$ cat config.mk
export PLATFORM = asap7
export DESIGN_NAME = led_p2s_driver
export DESIGN_NICKNAME = d
export VERILOG_FILES = /design/src/rtl/led_pkg.sv /design/src/rtl/led_phase_timer.sv /design/src/rtl/led_p2s_driver.sv
export SDC_FILE = /design/constraint.sdc
export NUM_CORES = 1
export LEC_CHECK = 0
export BUFFER_PORTS_ARGS = -buffer_cell BUFx4_ASAP7_75t_R
export CORE_ASPECT_RATIO = 1.75
export CORE_MARGIN = 1.2
export CORE_UTILIZATION = 40
export CORNER = WC
export CTS_BUF_LIST = BUFx2_ASAP7_75t_R BUFx4_ASAP7_75t_R BUFx8_ASAP7_75t_R
export CTS_CLUSTER_SIZE = 10
export DETAILED_ROUTE_END_ITERATION = 10
export PLACE_DENSITY = 0.61
export SKIP_CTS_REPAIR_TIMING = 1
export SYNTH_ARGS = -nofsm -noshare
export SYNTH_HDL_FRONTEND = slang
export SYNTH_SLANG_ARGS = --single-unit
$ cat constraint.sdc
# times in ps, capacitances in fF
create_clock -name clk -period 415 [get_ports clk]
set_clock_uncertainty 15 [all_clocks]
set_input_delay 20.75 -clock clk [delete_from_list [all_inputs] [get_ports clk]]
set_output_delay 20.75 -clock clk [all_outputs]
set_load 1 [all_outputs]
$ cat src/rtl/led_pkg.sv
// Purpose: shared types and defaults for the LED serial header drivers.
// Latency: n/a (declarations only).
// Backpressure: n/a.
package led_pkg;

  // Defaults shared with the display top levels that instantiate the driver.
  localparam int LED_WIDTH_DEF   = 16;
  localparam int LED_CLK_DIV_DEF = 4;

  // Serializer frame states: IDLE waits for a request, LOW/HIGH are the two
  // halves of one serial clock period, DONE is the one-cycle completion slot.
  typedef enum logic [1:0] {
    IDLE = 2'd0,
    LOW  = 2'd1,
    HIGH = 2'd2,
    DONE = 2'd3
  } led_p2s_state_t;

endpackage

$ cat src/rtl/led_phase_timer.sv
// Purpose: counts CLK_DIV system clocks per serial-clock phase; reused for LOW and HIGH.
// Latency: expire is high in the CLK_DIV-th cycle after restart drops (combinational from the counter).
// Backpressure: none; free-running while restart is low.
//
// Ports:
//   clk     - system clock
//   rst     - synchronous active-high reset
//   restart - holds the counter at zero (used while no frame is in progress)
//   expire  - last cycle of the current phase
module led_phase_timer
  import led_pkg::*;
#(
  parameter int CLK_DIV = LED_CLK_DIV_DEF
) (
  input  logic clk,
  input  logic rst,
  input  logic restart,
  output logic expire
);

  localparam int CW = $clog2(CLK_DIV + 1);
  localparam logic [CW-1:0] LAST = CW'(CLK_DIV - 1);

  logic [CW-1:0] div_cnt;

  // The counter wraps to zero on expiry, so a phase change needs no explicit
  // restart: the next phase starts counting from zero automatically.
  always_ff @(posedge clk) begin
    if (rst || restart || expire) begin
      div_cnt <= '0;
    end else begin
      div_cnt <= div_cnt + CW'(1);
    end
  end

  assign expire = (div_cnt == LAST);

endmodule

$ cat src/rtl/led_p2s_driver.sv
// Purpose: parallel-to-serial driver for daisy-chained 74HC595-style LED shift registers.
// Latency: first led_clk fall one cycle after the start edge; frame = WIDTH*2*CLK_DIV busy cycles + 1 done cycle.
// Backpressure: start is ignored while busy or in DONE (no queuing); auto_en chains frames with one idle cycle.
//
// Ports:
//   clk, rst        - system clock, synchronous active-high reset
//   start, auto_en  - one-shot frame request / continuous refresh request
//   data[WIDTH]     - pattern, captured into a shadow copy at frame start
//   led_clk/led_dat - serial clock (idles high) and data to the shift register
//   led_clr/led_en  - active-low clear and output enable to the shift register
//   busy, done      - frame in progress / one-cycle completion pulse
module led_p2s_driver
  import led_pkg::*;
#(
  parameter int WIDTH      = LED_WIDTH_DEF,
  parameter int CLK_DIV    = LED_CLK_DIV_DEF,
  parameter bit MSB_FIRST  = 1'b1,
  parameter bit ACTIVE_LOW = 1'b1
) (
  input  logic             clk,
  input  logic             rst,
  input  logic             start,
  input  logic             auto_en,
  input  logic [WIDTH-1:0] data,
  output logic             led_clk,
  output logic             led_dat,
  output logic             led_clr,
  output logic             led_en,
  output logic             busy,
  output logic             done
);

  localparam int BW = $clog2(WIDTH + 1);
  localparam logic [BW-1:0] BIT_LAST = BW'(WIDTH - 1);

  led_p2s_state_t state, state_nxt;

  logic [WIDTH-1:0] shadow, shadow_nxt;
  logic [BW-1:0]    bit_cnt, bit_cnt_nxt;
  logic             dat_nxt;
  logic             load;
  logic             restart;
  logic             expire;

  // The bit on the wire is always taken from the same end of the shadow
  // register; the register is shifted towards that end after each bit.
  function automatic logic pin_bit(input logic [WIDTH-1:0] s);
    return (MSB_FIRST ? s[WIDTH-1] : s[0]) ^ ACTIVE_LOW;
  endfunction

  function automatic logic [WIDTH-1:0] shift_out(input logic [WIDTH-1:0] s);
    return MSB_FIRST ? (s << 1) : (s >> 1);
  endfunction

  // Timer is held at zero outside LOW/HIGH so each frame's first LOW phase
  // is a full CLK_DIV cycles long.
  assign restart = (state == IDLE) || (state == DONE);

  led_phase_timer #(
    .CLK_DIV(CLK_DIV)
  ) u_phase_timer (
    .clk    (clk),
    .rst    (rst),
    .restart(restart),
    .expire (expire)
  );

  // A frame starts from IDLE on any request; from DONE only auto_en counts,
  // so a start pulse landing in DONE is dropped rather than queued.
  assign load = ((state == IDLE) && (start || auto_en)) ||
                ((state == DONE) && auto_en);

  always_ff @(posedge clk) begin
    if (rst) begin
      state <= IDLE;
    end else begin
      state <= state_nxt;
    end
  end

  always_comb begin
    state_nxt   = state;
    shadow_nxt  = shadow;
    bit_cnt_nxt = bit_cnt;
    dat_nxt     = led_dat;

    if (load) begin
      state_nxt   = LOW;
      shadow_nxt  = data;
      bit_cnt_nxt = '0;
      dat_nxt     = pin_bit(data);
    end else begin
      unique case (state)
        IDLE: state_nxt = IDLE;
        LOW: begin
          if (expire) begin
            state_nxt = HIGH;
          end
        end
        HIGH: begin
          if (expire) begin
            if (bit_cnt == BIT_LAST) begin
              state_nxt = DONE;
            end else begin
              state_nxt   = LOW;
              bit_cnt_nxt = bit_cnt + BW'(1);
              shadow_nxt  = shift_out(shadow);
              dat_nxt     = pin_bit(shift_out(shadow));
            end
          end
        end
        DONE:    state_nxt = IDLE;
        default: state_nxt = IDLE;
      endcase
    end
  end

  // Outputs are registered from the next state so they line up with the
  // state register: led_clk is low exactly while the FSM sits in LOW.
  always_ff @(posedge clk) begin
    if (rst) begin
      shadow  <= '0;
      bit_cnt <= '0;
      led_clk <= 1'b1;
      led_dat <= 1'b0;
      led_clr <= 1'b0;
      led_en  <= 1'b0;
      busy    <= 1'b0;
      done    <= 1'b0;
    end else begin
      shadow  <= shadow_nxt;
      bit_cnt <= bit_cnt_nxt;
      led_clk <= (state_nxt != LOW);
      led_dat <= dat_nxt;
      led_clr <= 1'b1;
      led_en  <= 1'b1;
      busy    <= (state_nxt == LOW) || (state_nxt == HIGH);
      done    <= (state_nxt == DONE);
    end
  end

endmodule

==> summary.txt, run 1 <==
Synthesis
  • Ys flop type: DFFHQNx1
  • Post-synthesis xor/xnor area fraction: less than 1%
  • Yosys Warn Count: 1
  • Post-synth ARST share: 0%
  • Simple-gate area share of the yosys netlist: around a fifth
  • Synthesized cell area: around 22 um^2
  • Mapped Cells: 182
  • Synthesized Nets: ~200
  • Compound-Gate Fraction of Synth Area: a little under a quarter
  • Avg Cell Area, Syn: roughly 0.12 um^2
  • FF+latch count, synth: 30
  • Post-synthesis adder-cell area fraction: 0%
  • Yosys cell types: 25
  • Seq/Total Area, Yosys: 39.5%
  • Largest family of logic cells by synthesized area: compound AO/OA/AOI/OAI gates

Critical path
  • Worst Setup End Kind: flip-flop
  • Worst Path Arrival: 427 ps
  • Setup crit end: shadow[10]
  • CP max-delay cell: DFFHQNx1
  • Worst-path cell chain: OA211x2 -> AOI21x1 -> AND2x2 -> AO32x1
  • Worst R2R Path Depth: 4
  • Worst Path Buf+Inv: 0
  • Cell family with most CP delay: compound AO/OA/AOI/OAI gates
  • Crit start category: flip-flop
  • Reg2reg start: state[1]
  • CP Class: flip-flop to flip-flop
  • Worst path required time: around 450 ps
  • Reg2reg end: shadow[10]
  • Crit-path max FO: 20
  • Flop2flop setup slack: 24 ps
  • CP Depth: 4
  • Crit path launch: state[1]
  • Slowest stage delay, CP: 113 ps

Clock network
  • Clock Path Buffers: 2
  • CTS tree: done
  • Num CTS Buffers: 5
  • Worst-Skew Late Latency: approximately 72 ps
  • Clk sinks: 30
  • # H-tree levels: 2
  • Clock Pin Slew Worst Setup and Hold Paths: slightly above 40 ps
  • Root Buffer Master: BUFx2

Floorplan
  • Row count: 35
  • Die Span X: about 8.0 um
  • Core area: ~53 um^2
  • Initial Utilization: a little over two fifths
  • Die Height: 12.2 um
  • IO Pins: 26
  • Die area: 98.2 um^2

Place
  • Number of I/O port buffers: 25
  • Post-Place Cells: 252
  • RePlAce Congestion: 0.475
  • Dpl hpwl: approximately 270 um

Routing
  • # DRC: 0
  • Routed via count: between 1,500 and 2,000
  • DRT Wirelength: roughly 390 um
  • Starting DRT DRC Count: 34
  • WL/cell: roughly 1.3 um
  • Via/cell ratio: 5.66
  • Drt pass-1 iters: 4
  • Antenna Nets Post-Route: 0

Global routing
  • Largest net degree at the start of global routing: 25
  • GRT overflow: 0
  • All-Layer GR Usage: 4.98%
  • First-pass GRT wire length: 645 um
  • Vias in the first global route: between 1,000 and 1,500

Power
  • Lkg Pwr: about 330 nW
  • Max IR drop VDD: around 2.5 mV
  • Pwr Density: approximately 4700 nW/um^2

STA
  • Min Tclk post-route: a little under 400 ps
  • F_max: roughly 2.6 GHz
  • Final hold viol count: 0
  • Period utilization: 94.2%
  • Worst slew pin tran: between 100 and 150 ps
  • Setup_tns: 0 ps
  • Slew margin rel.: 66.8%
  • Max Slew Vio Count: 0
  • Setup violators final: 0
  • RSZ-0062 raised after global routing: no

Cells and area
  • Final cell count without fillers: slightly below 300
  • Ant diodes: 0
  • Fraction of layout cells with a size suffix above 1: a little over two fifths
  • Layout Nets: 242
  • Layout area overhead: 24.0%

Job
  • Max Cap Viol: 0

Outcome
  • Outcome: finished clean

Worst hold path
  • Min-delay worst type: input port to flip-flop
layer usage:
layer	wire length, um	GRT usage (%)
M7	0	0
M6	0	0
M5	21	2.65
M4	27	1.88
M3	209	10.3
M2	136	9.44
metrics by stage:
stage | util (%) | area (um^2) | hold slack [ps] | power (W) | setup slack [ps]
4_1_cts | 47.7 | 25.0 | -47.7 | 0.000127 | 23.9
3_5_place_dp | 46.7 | 24.5 | 39.2 | 0.0000949 | 32.3
6_report | 52.2 | 27.5 | 3.02 | 0.000130 | 24.3
2_1_floorplan | - | 22.1 | 0.865 | 0.0000925 | 9.99
3_3_place_gp | 46.7 | 24.5 | 39.1 | 0.0000946 | 37.7
5_1_grt | 52.2 | 27.5 | 1.81 | 0.000134 | 10.2
registers in the layout, indices dropped and copies added, names as in the netlist:
signal and flops:
led_dat 1, state 2, shadow 15, done 1, led_en 1, u_phase_timer.div_cnt 3
busy 1, led_clk 1, bit_cnt 5
where the power goes:
| part | total [W] | internal (W) | switching, W | leakage (nW) |
|---|---|---|---|---|
| sequential | 0.0000733 | 0.0000716 | 0.00000160 | 81.8 |
| combinational | 0.0000229 | 0.0000141 | 0.00000858 | 241 |
| clock | 0.0000342 | 0.0000132 | 0.0000209 | 6.60 |
| total | 0.000130 | 0.0000989 | 0.0000311 | 329 |
cell usage in the layout (no fill, tap or decap):
cell,instances
OR3x1,21
OA21x2,1
BUFx6f,1
NAND2x1,2
OAI21x1,4
INVx1,26
AO31x2,1
OR5x2,2
AOI21x1,2
BUFx4,25
OR2x2,3
AND4x2,1
AO32x1,15
OR2x4,1
OA211x2,7
AO21x1,18
AND2x2,6
BUFx3,1
XOR2x2,1
OR4x1,1
NOR2x1,4
AND3x1,5
INVx4,1
BUFx2,43
DFFHQNx1,30
area by class of cell:
class / instances / area [um^2]
Sequential cell: 30 / 8.75
Inverter: 27 / 1.22
Clock buffer: 7 / 0.510
Multi-Input combinational cell: 95 / 9.52
Timing Repair Buffer: 63 / 5.41
Tap cell: 70 / 2.04
Fill cell: 296 / 25.1
cells in the mapped netlist, types with 3 or more instances:
| master | instances | area [um^2] |
|---|---|---|
| BUFx3 | 13 | 1.14 |
| AO21x1 | 18 | 1.57 |
| OR2x2 | 3 | 0.262 |
| INVx1 | 26 | 1.14 |
| DFFHQNx1 | 30 | 8.75 |
| BUFx2 | 13 | 0.948 |
| OAI21x1 | 4 | 0.467 |
| NOR2x1 | 4 | 0.350 |
| AND2x2 | 6 | 0.525 |
| AO32x1 | 15 | 1.75 |
| AND3x1 | 5 | 0.437 |
| BUFx6f | 3 | 0.437 |
| OR3x1 | 21 | 1.84 |
| OA211x2 | 7 | 0.816 |
cells by family after synthesis:
kind of cell              Yosys count
DFF                                30
xor gates and xnor gates            1
AOI/OAI and AO/OA                  48
and+or+nand+nor                    46
buffers and inverters              57
worst register-to-register path, delay by kind of cell, from the launching register on:
kind / cells / stage delay (ps)
compound gates: 3 / 165
flops: 1 / 113
simple gates: 1 / 76
worst min path at each step:
stage | start | to | slack [ps] | cells after the start
floorplan | rst | state[0] | 0.9 | 1
global placement | rst | state[0] | 39 | 2
finish | rst | state[0] | 3 | 4
CTS | rst | state[0] | -48 | 2
detailed placement | rst | state[0] | 39 | 2
global route | rst | state[0] | 2 | 4
Power figures use the tool's default switching activity.
==> run 2: changes to the inputs <==
--- a/config.mk
+++ b/config.mk
@@ -13,7 +13,7 @@
 export CTS_BUF_LIST = BUFx2_ASAP7_75t_R BUFx4_ASAP7_75t_R BUFx8_ASAP7_75t_R
 export CTS_CLUSTER_SIZE = 10
 export DETAILED_ROUTE_END_ITERATION = 10
-export PLACE_DENSITY = 0.61
+export PLACE_DENSITY = 0.59
 export SKIP_CTS_REPAIR_TIMING = 1
 export SYNTH_ARGS = -nofsm -noshare
 export SYNTH_HDL_FRONTEND = slang
==> constraint.sdc (replaced) <==
# times in ps, capacitances in fF
create_clock -name clk -period 440 [get_ports clk]
set_clock_uncertainty 15 [all_clocks]
set_input_delay 22 -clock clk [delete_from_list [all_inputs] [get_ports clk]]
set_output_delay 22 -clock clk [all_outputs]
set_load 1 [all_outputs]
==> summary.txt, run 2 (synthesis results as in run 1) <==
Critical path
  • Worst Path Buf+Inv: 2
  • Cell family with most CP delay: simple AND/OR/NAND/NOR gates
  • Setup crit end: shadow[13]
  • Crit-path max FO: 24
  • Reg2reg start: state[0]
  • Worst R2R Path Depth: 5
  • Reg2reg end: shadow[13]
  • CP max-delay cell: DFFHQNx1
  • Flop2flop setup slack: 42 ps
  • Crit path launch: state[0]
  • CP Class: flip-flop to flip-flop
  • CP Depth: 5
  • Worst Path Arrival: around 460 ps
  • Worst path required time: slightly below 500 ps
  • Crit start category: flip-flop
  • Slowest stage delay, CP: between 100 and 150 ps
  • Worst Setup End Kind: flip-flop
  • Worst-path cell chain: INVx4 -> OR5x2 -> BUFx3 -> OR3x1 -> AO32x1

Routing
  • Starting DRT DRC Count: 29
  • WL/cell: approximately 1.4 um
  • Antenna Nets Post-Route: 0
  • Drt pass-1 iters: 2
  • Routed via count: 1,651
  • # DRC: 0
  • Via/cell ratio: 5.65
  • DRT Wirelength: about 400 um

Clock network
  • Num CTS Buffers: 5
  • Clock Path Buffers: 2
  • Clock Pin Slew Worst Setup and Hold Paths: 40 ps
  • CTS tree: done
  • # H-tree levels: 2
  • Root Buffer Master: BUFx2
  • Worst-Skew Late Latency: 76 ps
  • Clk sinks: 30

STA
  • Setup violators final: 0
  • Slew margin rel.: around two thirds
  • Worst slew pin tran: approximately 110 ps
  • Setup_tns: 0 ps
  • F_max: 2.51 GHz
  • Max Slew Vio Count: 0
  • Final hold viol count: 0
  • Hold slack: between 4 and 5 ps
  • Period utilization: between 90% and 100%
  • RSZ-0062 raised after global routing: no
  • Min Tclk post-route: between 300 and 400 ps

Floorplan
  • Die area: 98.2 um^2
  • Die Height: 12.2 um
  • Die Span X: approximately 8.0 um
  • Core area: roughly 53 um^2
  • Row count: 35
  • Initial Utilization: between 40% and 50%
  • IO Pins: 26

Cells and area
  • Layout Nets: approximately 240
  • Most frequent cells in the layout: 42 x BUFx2, 30 x DFFHQNx1, 26 x INVx1, 25 x BUFx4, 21 x OR3x1
  • Layout area overhead: 24.1%
  • Top Registers: shadow x15, bit_cnt x5, u_phase_timer.div_cnt x3
  • Ant diodes: 0
  • Final core utilization: roughly 52%
  • Largest register FFs: 15
  • Most common cell after layout, fill and taps aside: BUFx2
  • Final cell count without fillers: about 290
  • Fraction of layout cells with a size suffix above 1: between 40 and 50%
  • Top reg by flops: shadow

Global routing
  • Largest net degree at the start of global routing: 25
  • GRT overflow: 0
  • Vias in the first global route: roughly 1,500
  • All-Layer GR Usage: 4.98%
  • First-pass GRT wire length: ~650 um

Outcome
  • Outcome: finished clean

Place
  • RePlAce Congestion: about 0.46
  • Post-Place Cells: around 250
  • Number of I/O port buffers: 25
  • Dpl hpwl: 281 um

Power
  • Max IR drop VDD: about 3.3 mV
  • Lkg Pwr: 326 nW
  • Pwr Density: around 4700 nW/um^2

Job
  • Max Cap Viol: 0

Worst hold path
  • Min-delay worst type: input port to flip-flop
run 2: cell types whose count changed in the layout (fill, tap and decap cells not counted):
cell / change
BUFx2: -1
BUFx8: +1
BUFx6f: -1
INVx2: +1
run 2: tightest hold or removal path: stages:
cell	delay, ps
BUFx2	19
BUFx4	33
AOI21x1	14
AND2x2	29
run 2: power breakdown:
part | switching [W] | internal, W
sequential | 0.00000160 | 0.0000675
combinational | 0.00000797 | 0.0000133
clock | 0.0000214 | 0.0000172
run 2: final cells by class:
type / instances / area, um^2
Clock buffer: 7 / 0.612
Clock inverter: 1 / 0.0583
Fill cell: 305 / 25.1
Inverter: 27 / 1.22
Multi-Input combinational cell: 95 / 9.52
Sequential cell: 30 / 8.75
Tap cell: 70 / 2.04
Timing Repair Buffer: 62 / 5.26
run 2: metrics by stage:
| stage | setup slack [ps] | instance area (um^2) | power, W |
|---|---|---|---|
| floorplan | 35.0 | 22.1 | 0.0000872 |
| global placement | 51.7 | 24.4 | 0.0000892 |
| detailed placement | 47.3 | 24.4 | 0.0000895 |
| CTS | 44.5 | 25.1 | 0.000126 |
| global route | 35.3 | 27.5 | 0.000133 |
| finish | 41.8 | 27.5 | 0.000129 |
run 2: worst min path at each step:
stage               start                        to  slack (ps)  cells past startpoint
CTS                   rst                  state[0]         -45                      2
detailed placement    rst                  state[0]          41                      2
finish                rst  u_phase_timer.div_cnt[0]           5                      4
floorplan             rst                  state[0]           2                      1
global route          rst  u_phase_timer.div_cnt[0]           3                      4
global placement      rst                  state[0]          41                      2
run 2: metal layers:
layer / GRT usage (%) / up-vias / routed length (um)
M5: 2.24 / 0 / 20
M6: 0 / 0 / 0
M1: - / 688 / -
M3: 11.0 / 80 / 217
M7: 0 / - / 0
M4: 2.00 / 23 / 24
M2: 8.92 / 860 / 140
==> run 3: changes to the inputs <==
--- a/config.mk
+++ b/config.mk
@@ -6,14 +6,13 @@
 export NUM_CORES = 1
 export LEC_CHECK = 0
 export BUFFER_PORTS_ARGS = -buffer_cell BUFx4_ASAP7_75t_R
-export CORE_ASPECT_RATIO = 1.75
 export CORE_MARGIN = 1.2
-export CORE_UTILIZATION = 40
+export CORE_UTILIZATION = 63
 export CORNER = WC
 export CTS_BUF_LIST = BUFx2_ASAP7_75t_R BUFx4_ASAP7_75t_R BUFx8_ASAP7_75t_R
 export CTS_CLUSTER_SIZE = 10
 export DETAILED_ROUTE_END_ITERATION = 10
-export PLACE_DENSITY = 0.59
+export PLACE_DENSITY = 0.86
 export SKIP_CTS_REPAIR_TIMING = 1
 export SYNTH_ARGS = -nofsm -noshare
 export SYNTH_HDL_FRONTEND = slang
==> constraint.sdc (replaced) <==
# times in ps, capacitances in fF
create_clock -name clk -period 480 [get_ports clk]
set_clock_uncertainty 15 [all_clocks]
set_input_delay 24 -clock clk [delete_from_list [all_inputs] [get_ports clk]]
set_output_delay 24 -clock clk [all_outputs]
set_load 1 [all_outputs]
==> summary.txt, run 3 (synthesis results as in run 1) <==
Floorplan
  • Die area: 69.3 um^2
  • Die Height: about 8.3 um
  • IO Pins: 26
  • Core area: ~33 um^2
  • Die Span X: 8.33 um
  • Row count: 21
  • Initial Utilization: 66.9%

Routing
  • Drt pass-1 iters: 3
  • M3 routed WL: roughly 200 um
  • DRT M2 WL: 137 um
  • Via/cell ratio: 6.56
  • DRT Wirelength: 397 um
  • Routed wl M4: about 35 um
  • # DRC: 0
  • WL/cell: ~1.5 um
  • Antenna Nets Post-Route: 0
  • Top layer in use: M5
  • Routed via count: roughly 1,700
  • Starting DRT DRC Count: 29

Critical path
  • CP Class: flip-flop to flip-flop
  • Slowest stage delay, CP: around 140 ps
  • Cell family with most CP delay: simple AND/OR/NAND/NOR gates
  • Worst Path Arrival: between 500 and 600 ps
  • CP max-delay cell: OR5x2
  • Worst-path cell chain: INVx4 -> OR5x2 -> OA211x2 -> OR3x1
  • Worst Path Buf+Inv: 1
  • Crit-path max FO: 25
  • Crit start category: flip-flop
  • Worst path required time: about 540 ps
  • Worst Setup End Kind: flip-flop

STA
  • Max Slew Vio Count: 0
  • Setup_tns: 0 ps
  • Final hold viol count: 0
  • Min Tclk post-route: roughly 460 ps
  • F_max: roughly 2.2 GHz
  • Setup violators final: 0
  • Worst slew pin tran: approximately 140 ps
  • Slew margin rel.: 56.0%
  • Final worst setup slack: 23.7 ps
  • Period utilization: a little over nine tenths
  • RSZ-0062 raised after global routing: no

Cells and area
  • Largest register FFs: 15
  • Final cell count without fillers: approximately 260
  • Top Registers: shadow x15, bit_cnt x5, u_phase_timer.div_cnt x3
  • Fraction of layout cells with a size suffix above 1: between 40% and 50%
  • Layout Nets: around 240
  • Layout area overhead: 19.7%
  • Ant diodes: 0
  • Top reg by flops: shadow
  • Final core utilization: between 80% and 90%
  • Design Area, Final: 26.5 um^2
  • Most frequent cells in the layout: 41 x BUFx2, 30 x DFFHQNx1, 26 x INVx1, 25 x BUFx4, 21 x OR3x1
  • Most common cell after layout, fill and taps aside: BUFx2

Power
  • P_int: around 0.00009 W
  • Clock Power Share: 29.5%
  • Max IR drop VDD: slightly below 4 mV
  • Pwr Density: 4460 nW/um^2
  • Lkg Pwr: about 320 nW
  • Sequential share of power: a little over half
  • Sw Ratio: between 20% and 30%
  • Logic pwr share: 16.6%
  • Net Sw Power: between 0.00002 and 0.00003 W

Global routing
  • First-pass GRT wire length: roughly 590 um
  • All-Layer GR Usage: roughly 6.6%
  • GRT overflow: 0
  • Vias in the first global route: 1,467
  • Largest net degree at the start of global routing: 26

Clock network
  • Num CTS Buffers: 5
  • Root Buffer Master: BUFx2
  • Clock Pin Slew Worst Setup and Hold Paths: ~44 ps
  • # H-tree levels: 2
  • Worst-Skew Late Latency: 75 ps
  • CTS tree: done
  • Clock Path Buffers: 2
  • Clk sinks: 30

Worst hold path
  • Min-delay worst type: input port to flip-flop

Place
  • Number of I/O port buffers: 25
  • RePlAce Congestion: 0.467
  • Placement-stage cell area: about 23 um^2
  • Dpl hpwl: about 250 um
  • Pre-CTS setup slack: ~29 ps
  • Post-Place Cells: between 200 and 250

Job
  • Max Cap Viol: 0

Outcome
  • Outcome: finished clean
==> run 3: cell types whose count changed in the layout (fill, tap and decap cells not counted), sizes merged <==
cell,delta
BUF,-2
==> run 3: worst paths after layout <==
kind | startpoint | to | slack (ps) | cells after the start
min | auto_en | state[0] | 17 | 4
max | state[0] | led_clk | 24 | 4
max reg2reg | state[0] | led_clk | 24 | 4
min reg2reg | bit_cnt[2] | bit_cnt[2] | 89 | 2
==> run 3: power groups by stage <==
stage	Sequential [W]	Combinational, W	Clock (W)
after floorplan	0.0000654	0.0000145	0
after global placement	0.0000660	0.0000154	0
after detailed placement	0.0000661	0.0000157	0
after CTS	0.0000637	0.0000157	0.0000349
after global routing	0.0000638	0.0000205	0.0000371
final	0.0000637	0.0000196	0.0000348
==> run 3: stage by stage <==
stage	power [W]	hold WS [ps]
2_1_floorplan	0.0000800	4.11
3_3_place_gp	0.0000814	41.8
3_5_place_dp	0.0000818	42.6
4_1_cts	0.000114	-44.3
5_1_grt	0.000121	12.8
6_report	0.000118	16.9
==> run 3: layer usage <==
| layer | vias up | track usage [%] |
|---|---|---|
| M1 | 684 | - |
| M2 | 898 | 13.9 |
| M3 | 112 | 12.3 |
| M4 | 26 | 3.51 |
| M5 | 0 | 2.95 |
| M6 | 0 | 0 |
| M7 | - | 0 |
==> run 3: cell type report <==
| class | count | area [um^2] |
|---|---|---|
| Multi-Input combinational cell | 95 | 9.52 |
| Sequential cell | 30 | 8.75 |
| Clock inverter | 1 | 0.0583 |
| Clock buffer | 7 | 0.612 |
| Fill cell | 160 | 6.58 |
| Timing Repair Buffer | 60 | 5.10 |
| Inverter | 27 | 1.22 |
| Tap cell | 42 | 1.22 |
==> run 3: tightest hold or removal path, delay by kind of cell <==
kind / cells / cell delay (ps)
AO/OA/AOI/OAI: 2 / 58
buffers and inverters: 1 / 37
AND/OR/NAND/NOR: 1 / 14
